==> config.mk <==
export PLATFORM = asap7
export DESIGN_NAME = matmul_ctrl_param
export DESIGN_NICKNAME = d
export VERILOG_FILES = /design/src/rtl/matmul_pkg.sv /design/src/rtl/matmul_rd_tag_pipe.sv /design/src/rtl/matmul_ctrl_param.sv
export SDC_FILE = /design/constraint.sdc
export NUM_CORES = 1
export LEC_CHECK = 0
export ABC_AREA = 1
export BUFFER_PORTS_ARGS = -buffer_cell BUFx2_ASAP7_75t_R
export CAP_MARGIN = 20
export CELL_PAD_IN_SITES_DETAIL_PLACEMENT = 1
export CELL_PAD_IN_SITES_GLOBAL_PLACEMENT = 1
export CORE_MARGIN = 2
export CORE_UTILIZATION = 42
export CORNER = WC
export DETAILED_ROUTE_END_ITERATION = 8
export MAX_ROUTING_LAYER = M5
export PLACE_DENSITY = 0.9
export REMOVE_ABC_BUFFERS = 1
export SYNTH_ARGS = -nofsm -noshare
export SYNTH_HDL_FRONTEND = slang
export SYNTH_HIERARCHICAL = 1
export SYNTH_MINIMUM_KEEP_SIZE = 0
export SYNTH_SLANG_ARGS = --single-unit
==> constraint.sdc <==
# times in ps, capacitances in fF
create_clock -name clk -period 410 [get_ports clk]
set_input_delay 20.5 -clock clk [delete_from_list [all_inputs] [get_ports clk]]
set_output_delay 20.5 -clock clk [all_outputs]
set_load 0.5 [all_outputs]
==> src/rtl/matmul_pkg.sv <==
// Shared types and constants for the parametrised matrix-multiply control path.
// The read tag travels alongside each A/B read so the accumulator knows when products arrive.
package matmul_pkg;

    typedef enum logic [2:0] {
        StIdle,
        StIssue,
        StDrain,
        StLatch,
        StWrite,
        StDone
    } state_e;

    localparam int unsigned DefAddrW = 4;

    localparam int unsigned TagW     = 3;
    localparam int unsigned TagValid = 2;
    localparam int unsigned TagFirst = 1;
    localparam int unsigned TagLast  = 0;

endpackage

==> src/rtl/matmul_rd_tag_pipe.sv <==
// Tag delay line matching the A/B memory read latency; the tail tag marks a valid product.
// Frozen by the same enable that freezes the memory read pipes.
module matmul_rd_tag_pipe
    import matmul_pkg::*;
#(
    parameter int unsigned RD_LAT = 1
) (
    input  logic            clk,
    input  logic            reset,
    input  logic            en,
    input  logic [TagW-1:0] tag_in,
    output logic [TagW-1:0] tag_out
);

    logic [RD_LAT-1:0][TagW-1:0] pipe_q, pipe_d;

    always_comb begin
        pipe_d = pipe_q;
        if (en) begin
            pipe_d[0] = tag_in;
            for (int s = 1; s < RD_LAT; s++) begin
                pipe_d[s] = pipe_q[s-1];
            end
        end
    end

    always_ff @(posedge clk) begin
        if (reset) begin
            pipe_q <= '0;
        end else begin
            pipe_q <= pipe_d;
        end
    end

    assign tag_out = pipe_q[RD_LAT-1];

endmodule

==> src/rtl/matmul_ctrl_param.sv <==
// Control path for C[M x P] = A[M x K] * B[K x P]: issues reads, steers the accumulator,
// latches and writes each result element, with a start/busy/done handshake and global stall.
module matmul_ctrl_param
    import matmul_pkg::*;
#(
    parameter int unsigned DIM_M  = 10,
    parameter int unsigned DIM_K  = 10,
    parameter int unsigned DIM_P  = 10,
    parameter int unsigned ADDR_W = DefAddrW,
    parameter int unsigned RD_LAT = 1
) (
    input  logic              clk,
    input  logic              reset,
    input  logic              start,
    input  logic              stall,
    output logic              busy,
    output logic              done,
    output logic              rd_en_a,
    output logic [ADDR_W-1:0] row_addr_a,
    output logic [ADDR_W-1:0] col_addr_a,
    output logic              rd_en_b,
    output logic [ADDR_W-1:0] row_addr_b,
    output logic [ADDR_W-1:0] col_addr_b,
    output logic              acc_en,
    output logic              acc_first,
    output logic              res_en,
    output logic              wr_en_c,
    output logic [ADDR_W-1:0] row_addr_c,
    output logic [ADDR_W-1:0] col_addr_c
);

    localparam int unsigned IW = (DIM_M > 1) ? $clog2(DIM_M) : 1;
    localparam int unsigned KW = (DIM_K > 1) ? $clog2(DIM_K) : 1;
    localparam int unsigned JW = (DIM_P > 1) ? $clog2(DIM_P) : 1;

    localparam logic [IW-1:0] ILast = IW'(DIM_M - 1);
    localparam logic [KW-1:0] KLast = KW'(DIM_K - 1);
    localparam logic [JW-1:0] JLast = JW'(DIM_P - 1);

    if (DIM_M > 2**ADDR_W || DIM_K > 2**ADDR_W || DIM_P > 2**ADDR_W) begin : g_bad_addr_w
        $error("matmul_ctrl_param: a dimension exceeds the ADDR_W address range");
    end
    if (DIM_M < 1 || DIM_K < 1 || DIM_P < 1 || RD_LAT < 1) begin : g_bad_dim
        $error("matmul_ctrl_param: dimensions and RD_LAT must be at least 1");
    end

    state_e          state_q, state_d;
    logic [IW-1:0]   i_q, i_d;
    logic [KW-1:0]   k_q, k_d;
    logic [JW-1:0]   j_q, j_d;
    logic [TagW-1:0] tag_in, tag_out;

    always_ff @(posedge clk) begin
        if (reset) begin
            state_q <= StIdle;
            i_q     <= '0;
            j_q     <= '0;
            k_q     <= '0;
        end else begin
            state_q <= state_d;
            i_q     <= i_d;
            j_q     <= j_d;
            k_q     <= k_d;
        end
    end

    always_comb begin
        state_d = state_q;
        i_d     = i_q;
        j_d     = j_q;
        k_d     = k_q;
        if (!stall) begin
            unique case (state_q)
                StIdle: begin
                    if (start) begin
                        state_d = StIssue;
                        i_d     = '0;
                        j_d     = '0;
                        k_d     = '0;
                    end
                end
                StIssue: begin
                    if (k_q == KLast) begin
                        k_d     = '0;
                        state_d = StDrain;
                    end else begin
                        k_d = k_q + 1'b1;
                    end
                end
                // Leave once the final product of this dot product has reached the accumulator.
                StDrain: begin
                    if (tag_out[TagValid] && tag_out[TagLast]) begin
                        state_d = StLatch;
                    end
                end
                StLatch: state_d = StWrite;
                StWrite: begin
                    if (i_q == ILast && j_q == JLast) begin
                        state_d = StDone;
                    end else begin
                        state_d = StIssue;
                        if (j_q == JLast) begin
                            j_d = '0;
                            i_d = i_q + 1'b1;
                        end else begin
                            j_d = j_q + 1'b1;
                        end
                    end
                end
                StDone:  state_d = StIdle;
                default: state_d = StIdle;
            endcase
        end
    end

    always_comb begin
        tag_in = '0;
        if (state_q == StIssue) begin
            tag_in[TagValid] = 1'b1;
            tag_in[TagFirst] = (k_q == '0);
            tag_in[TagLast]  = (k_q == KLast);
        end
    end

    matmul_rd_tag_pipe #(
        .RD_LAT (RD_LAT)
    ) u_rd_tag_pipe (
        .clk     (clk),
        .reset   (reset),
        .en      (!stall),
        .tag_in  (tag_in),
        .tag_out (tag_out)
    );

    always_comb begin
        busy       = (state_q != StIdle);
        rd_en_a    = (state_q == StIssue) && !stall;
        rd_en_b    = (state_q == StIssue) && !stall;
        acc_en     = tag_out[TagValid] && !stall;
        acc_first  = tag_out[TagFirst] && tag_out[TagValid] && !stall;
        res_en     = (state_q == StLatch) && !stall;
        wr_en_c    = (state_q == StWrite) && !stall;
        done       = (state_q == StDone) && !stall;
        row_addr_a = '0;
        col_addr_a = '0;
        row_addr_b = '0;
        col_addr_b = '0;
        row_addr_c = '0;
        col_addr_c = '0;
        if (state_q != StIdle) begin
            row_addr_a = ADDR_W'(i_q);
            col_addr_a = ADDR_W'(k_q);
            row_addr_b = ADDR_W'(k_q);
            col_addr_b = ADDR_W'(j_q);
            row_addr_c = ADDR_W'(i_q);
            col_addr_c = ADDR_W'(j_q);
        end
    end

endmodule

==> results of run 1 <==
worst max-delay path by stage:
stage	from	endpoint	slack [ps]	cells after the start
2_1_floorplan	state_q[2]	k_q[3]	-45	7
3_3_place_gp	state_q[1]	state_q[2]	32	7
3_5_place_dp	state_q[2]	i_q[0]	21	6
4_1_cts	state_q[2]	row_addr_b[2]	11	5
5_1_grt	state_q[2]	row_addr_c[2]	6	5
6_report	state_q[1]	state_q[2]	21	7
per-layer routing:
metal  GRT usage [%]  wire length [um]  share of wire, %
M3              9.00               210                47
M5              1.89                20               4.5
M4              1.58                37               8.3
M6                 -                 0                 0
M7                 -                 0                 0
M2              9.72               177                40
per-stage QoR:
step,util (%),power [mW],hold slack (ps)
final,52.5,0.119,10.9
after global routing,52.5,0.124,11.0
after CTS,52.3,0.120,11.0
after detailed placement,51.6,0.0979,95.0
after global placement,51.6,0.0971,94.6
after floorplan,-,0.0853,11.8
logic make-up (layout without fill, tap and decap cells):
| logic type | count (synthesis) | in the layout |
|---|---|---|
| xor gates and xnor gates | 3 | 3 |
| AOI/OAI and AO/OA | 40 | 40 |
| DFF | 18 | 18 |
| buffers and inverters | 49 | 78 |
| and+or+nand+nor | 85 | 85 |
cell type report:
type | count | area [sq um] | area share, %
Inverter | 29 | 1.43 | 5.70
Tap cell | 50 | 1.46 | 5.82
Multi-Input combinational cell | 128 | 13.3 | 53.1
Clock buffer | 4 | 0.335 | 1.34
Timing Repair Buffer | 45 | 3.30 | 13.1
Sequential cell | 18 | 5.25 | 20.9
power groups by stage:
stage               clock network (mW)  logic [mW]  registers [mW]
floorplan                            0      0.0343          0.0509
global placement                     0      0.0485          0.0486
detailed placement                   0      0.0492          0.0487
CTS                             0.0230      0.0498          0.0468
global route                    0.0245      0.0527          0.0468
finish                          0.0228      0.0498          0.0466
repair_timing:
item | CTS | global route
pin swaps | 0 | 0
setup buffers | 0 | 1
setup endpoints to repair | 24 | 25
resized for setup | 1 | 0
hold buffers | 0 | 0
registers in the layout, indices dropped and copies added, names as in the netlist:
name,cells
state_q,3
k_q,4
j_q,4
i_q,4
u_rd_tag_pipe/tag_out,3
cell usage after synthesis, types with 2 or more instances:
cell      count
AND2x2        8
NAND2x2       2
BUFx2        16
OR3x1         5
AND4x1        2
INVx4         2
AO21x1        2
DFFHQNx1     18
INVx3         2
OA21x2        5
NOR2x1       28
AOI21x1      17
AND3x1        7
INVx1        24
OAI21x1      15
NOR2x2        3
XOR2x2        2
BUFx3         2
NAND2x1      22
NAND3x1       6
critical path: cells and delay by family, from the launching register on:
| kind | cells | cell delay [ps] |
|---|---|---|
| DFF | 1 | 103 |
| and+or+nand+nor | 6 | 207 |
| buffers and inverters | 1 | 56 |
==> run_results.csv, run 1 <==
group,metric,value,unit
route,drc_errors,0,
worst_setup_path,startpoint_type,"flip-flop",
die,die-area,125,sq um
placed_design,port_buffers,35,
route,drtIter0Drc,24,
finish,final_cell_mix,"47 x BUFx2, 28 x NOR2x1, 24 x INVx1",
logic_synthesis,synth.largest_area_cell,"DFFHQNx1",
logic_synthesis,synth_adder_area_share,0,%
worst_setup_path,crit_chain,"BUFx2 > NAND2x2 > NOR2x2 > NAND2x1 > NAND3x1 > AND2x2 > NOR2x1",
worst_setup_path,reg2reg_depth,7,
cts,cts_tree,"done",
min_path,hp-start,"reset",
finish,nets,229,
min_path,hold_depth,4,
sta,fin_crit,389,ps
route,routed_wl,446,um
power_and_ir_drop,leakagePower,332,nW
sta,tns,0,ps
route,drtPass1Iterations,3,
sta,finalSetupViolations,0,
finish,design_area,25.1,sq um
logic_synthesis,synth_flop_cell,"DFFHQNx1",
route,wl_per_cell,1.63,um
placed_design,post-dp-hpwl,373,um
logic_synthesis,syn_area,21.6,sq um
worst_setup_path,endpoint_kind,"flip-flop",
sta,tightest_slew,152,ps
power_and_ir_drop,pwr-share-clk,19.2,%
worst_setup_path,slowest_stage,"DFFHQNx1",
logic_synthesis,synth_compound_area_share,21.3,%
worst_setup_path,required,458,ps
cts,cts_buffers,3,
grt,grt_util_all_layers,5.94,%
sta,clock.fmax,2570,MHz
flow_run,max_cap_viol_count,0,
sta,rsz0062_at_grt,"no",
logic_synthesis,synthArstFlopShare,0,%
worst_setup_path,critPathMaxFanout,7,
cts,clk_latency,69,ps
power_and_ir_drop,p_int,0.0706,mW
die,num_rows,25,
grt,grt_pass1_wl,742,um
worst_setup_path,rr_startpoint,"state_q[1]",
route,vias_per_cell,5.76,
route,via_count,1578,
logic_synthesis,netlist_instances,195,
logic_synthesis,synth-xor-area-share,2.23,%
placed_design,dp.cells,269,
grt,grt_max_degree,14,
run_status,status,"completed",
power_and_ir_drop,comb_power_share,41.7,%
min_path,min_path_type,"input port to flip-flop",
placed_design,gp_congestion,0.574,
worst_setup_path,reg2reg_to,"state_q[2]",
power_and_ir_drop,p_switching,0.0482,mW
logic_synthesis,yosys.area_share.simple,38.1,%
finish,final_common_cell,"BUFx2",
power_and_ir_drop,powerDensity,4760,mW/mm^2
cts,cts.clk_slew.worst_paths,52,ps
die,start_util,45.2,%
worst_setup_path,cp.arrival,437,ps
logic_synthesis,synth_area_leaders,"DFFHQNx1 24%, NOR2x1 11%, AOI21x1 9.2%",
sta,slew-limit-headroom,52.6,%
die,fp.dieW,11.2,um
finish,finalNonFillerCells,274,
logic_synthesis,ys_seq_area_share,24.3,%
sta,finalCritPeriodShare,94.9,%
placed_design,dpl_worst_slack,21.4,ps
cts,cts.sinks,18,
worst_setup_path,r2r_setup_slack,21,ps
grt,grt_pass1_vias,1579,
worst_setup_path,critPathKind,"flip-flop to flip-flop",
route,drtAntennaViolNets,0,
finish,area_growth,16.2,%
logic_synthesis,synth_top_area_share,24.3,%
finish,antennaDiodeCount,0,
die,core-area,47.7,sq um
sta,skew,5.78,ps
sta,final-max-slew-violation-count,0,
grt,grt-ovfl-total,0,
power_and_ir_drop,p_seq_share,39.1,%
worst_setup_path,worst_path_largest_cell_delay,103,ps
min_path,holdPathEnd,"state_q[0]",
placed_design,place_area,24.6,sq um
logic_synthesis,yosysUniqueCellTypes,27,
logic_synthesis,synth_area_per_cell,0.111,sq um
logic_synthesis,ys_ff_latch,18,
sta,postLayoutSetupSlackWorst,21.1,ps
sta,hold_violations,0,
cts,cts_buffer_depth,2,
die,num_io_pins,36,
power_and_ir_drop,p_sw_share,40.5,%
die,die_h,11.2,um
cts,htree_levels,1,
finish,n_fill_cell,375,
finish,drive_above_1_share,34.4,%
cts,clock-root-buffer,"BUFx2",
power_and_ir_drop,ir_worst_vdd,0.00134,V
logic_synthesis,ys.warnings.count,33,
logic_synthesis,synth_comb_area_leader,"simple AND/OR/NAND/NOR gates",
No activity file was read; power rests on OpenSTA's default activity.
==> run 2, diff against run 1 <==
==> constraint.sdc (replaced) <==
# times in ps, capacitances in fF
create_clock -name clk -period 385 [get_ports clk]
set_input_delay 19.25 -clock clk [delete_from_list [all_inputs] [get_ports clk]]
set_output_delay 19.25 -clock clk [all_outputs]
set_load 0.5 [all_outputs]
==> run 2 against run 1 <==
Compared with the run above:
- die area unchanged
- flip-flop and latch count stayed put
- register-to-register slack about the same
- wire length is 9.0% higher
- core utilization is 2.1 points higher
- non-clock buffer count rose by 7
- critical path depth fell by 1
- global-route usage increased by 0.29 points
- worst setup slack worse by 10 ps
- design area increased by 4.0%
- sequential power is 6.2% higher
- largest cell class unchanged
==> run_results.csv, run 2 (synthesis gave the netlist of run 1 again) <==
group,metric,value,unit
route,m2_length,180,um
run_status,status,"completed",
die,num_rows,25,
finish,nets,236,
worst_setup_path,endpoint_kind,"primary output",
worst_setup_path,crit_chain,"BUFx3 > NAND2x2 > NOR2x2 > BUFx3 > NOR2x1 > BUFx2",
sta,rsz0062_at_grt,"yes",
route,drtIter0Drc,55,
route,dr_wl_m3,238,um
grt,grt_max_degree,14,
sta,skew,7.87,ps
grt,grt-ovfl-total,0,
route,dr_wl_m4,39,um
flow_run,max_cap_viol_count,0,
cts,clk_latency,71,ps
finish,area_growth,20.7,%
grt,grt_util_all_layers,6.23,%
grt,grt_pass1_wl,770,um
worst_setup_path,worstSetupStartpoint,"state_q[1]",
grt,gr-usage-m2,9.91,%
die,num_io_pins,36,
sta,finalCritPeriodShare,97.2,%
power_and_ir_drop,p_seq_share,36.4,%
worst_setup_path,slowest_stage,"DFFHQNx1",
sta,hold_violations,0,
cts,cts.clk_slew.worst_paths,58,ps
worst_setup_path,crit_family,"buffers and inverters",
route,routed_wl,486,um
route,drtAntennaViolNets,0,
sta,tns,0,ps
worst_setup_path,cp.arrival,355,ps
placed_design,gp_congestion,0.551,
finish,finish.utilization,54.6,%
worst_setup_path,worst-path-buf-inv,3,
route,drc_errors,0,
cts,cts.hold.buffers_added,0,
die,core-area,47.7,sq um
worst_setup_path,critPathMaxFanout,6,
route,vias_per_cell,5.97,
die,start_util,45.2,%
worst_setup_path,critPathKind,"flip-flop to primary output",
finish,top_regs,"i_q x4, j_q x4, k_q x4",
route,wl_per_cell,1.73,um
finish,antennaDiodeCount,0,
cts,cts_buffer_depth,2,
die,die-area,125,sq um
finish,drive_above_1_share,38.5,%
placed_design,port_buffers,35,
grt,use_m3,9.62,%
power_and_ir_drop,p_int,0.0800,mW
sta,final-max-slew-violation-count,0,
route,via_count,1677,
cts,cts_tree,"done",
power_and_ir_drop,p_sw_share,41.0,%
min_path,min_path_type,"input port to flip-flop",
power_and_ir_drop,ir_worst_vdd,0.00137,V
sta,clock.fmax,2670,MHz
cts,cts_buffers,3,
placed_design,post-dp-hpwl,389,um
cts,clock-root-buffer,"BUFx2",
power_and_ir_drop,p_switching,0.0557,mW
die,die_h,11.2,um
worst_setup_path,rr_startpoint,"state_q[2]",
min_path,hp-start,"reset",
sta,fin_crit,374,ps
cts,htree_levels,1,
finish,final_cell_mix,"49 x BUFx2, 24 x INVx1, 23 x NOR2x1",
sta,finalSetupViolations,0,
worst_setup_path,startpoint_type,"flip-flop",
route,drtPass1Iterations,2,
grt,busiest_layer,"M2",
worst_setup_path,worst_path_largest_cell_delay,91,ps
grt,grt_pass1_vias,1600,
placed_design,place_area,25.0,sq um
power_and_ir_drop,comb_power_share,45.1,%
power_and_ir_drop,powerDensity,5220,mW/mm^2
power_and_ir_drop,leakagePower,353,nW
power_and_ir_drop,pwr-share-clk,18.5,%
power_and_ir_drop,power,0.136,mW
finish,design_area,26.1,sq um
worst_setup_path,required,366,ps
cts,cts.sinks,18,
finish,final_common_cell,"BUFx2",
grt,m4_usage,1.39,%
worst_setup_path,cpMostUsedCell,"BUFx3",
sta,tightest_slew,134,ps
worst_setup_path,r2r_setup_slack,22,ps
sta,slew-limit-headroom,58.0,%
die,fp.dieW,11.2,um
run 2: cell count changes in the layout (fill, tap and decap cells not counted), sizes merged:
cell	delta
BUF	+7
run 2: power groups by stage:
stage | sequential [mW] | combinational, mW | clock (mW)
2_1_floorplan | 0.0542 | 0.0365 | 0
3_3_place_gp | 0.0519 | 0.0527 | 0
3_5_place_dp | 0.0519 | 0.0537 | 0
4_1_cts | 0.0494 | 0.0572 | 0.0253
5_1_grt | 0.0497 | 0.0645 | 0.0270
6_report | 0.0495 | 0.0613 | 0.0252
run 2: metrics by stage:
stage	std cells	setup slack [ps]	hold slack, ps
after floorplan	175	-70.4	10.6
after global placement	274	27.4	93.4
after detailed placement	274	20.2	94.6
after CTS	280	1.68	7.25
after global routing	281	-5.09	6.51
final	281	10.6	7.31
run 2: worst paths after layout:
check | to | depth (start not counted)
setup reg to reg | state_q[1] | 7
hold reg to reg | i_q[3] | 3
hold / removal | state_q[0] | 4
setup / recovery | col_addr_a[0] | 6
run 2: worst reg2reg max path, stage delays in order (launching register included):
cell and delay (ps):
DFFHQNx1 100, BUFx3 42, NAND2x2 22, NOR2x2 31
NAND2x1 47, NAND3x1 40, AOI21x1 24, AND2x2 36
run 2: cell type report:
type                            count  area, sq um
Tap cell                           50         1.46
Clock buffer                        4        0.335
Inverter                           29         1.43
Fill cell                         381         21.7
Multi-Input combinational cell    128         13.6
Timing Repair Buffer               52         3.99
Sequential cell                    18         5.25
run 2: what timing repair did:
item                                    in CTS  in global routing
pin swaps                                    0                  1
endpoints found under the setup margin      27                 26
resized for setup                            6                  8
gates cloned                                 0                  1
setup buffers                                3                  0
run 2: metal layers:
| metal | part of all wire [%] | vias up |
|---|---|---|
| M1 | - | 672 |
| M2 | 37 | 910 |
| M3 | 49 | 70 |
| M4 | 8.0 | 25 |
| M5 | 5.8 | 0 |
| M6 | 0 | 0 |
| M7 | 0 | - |
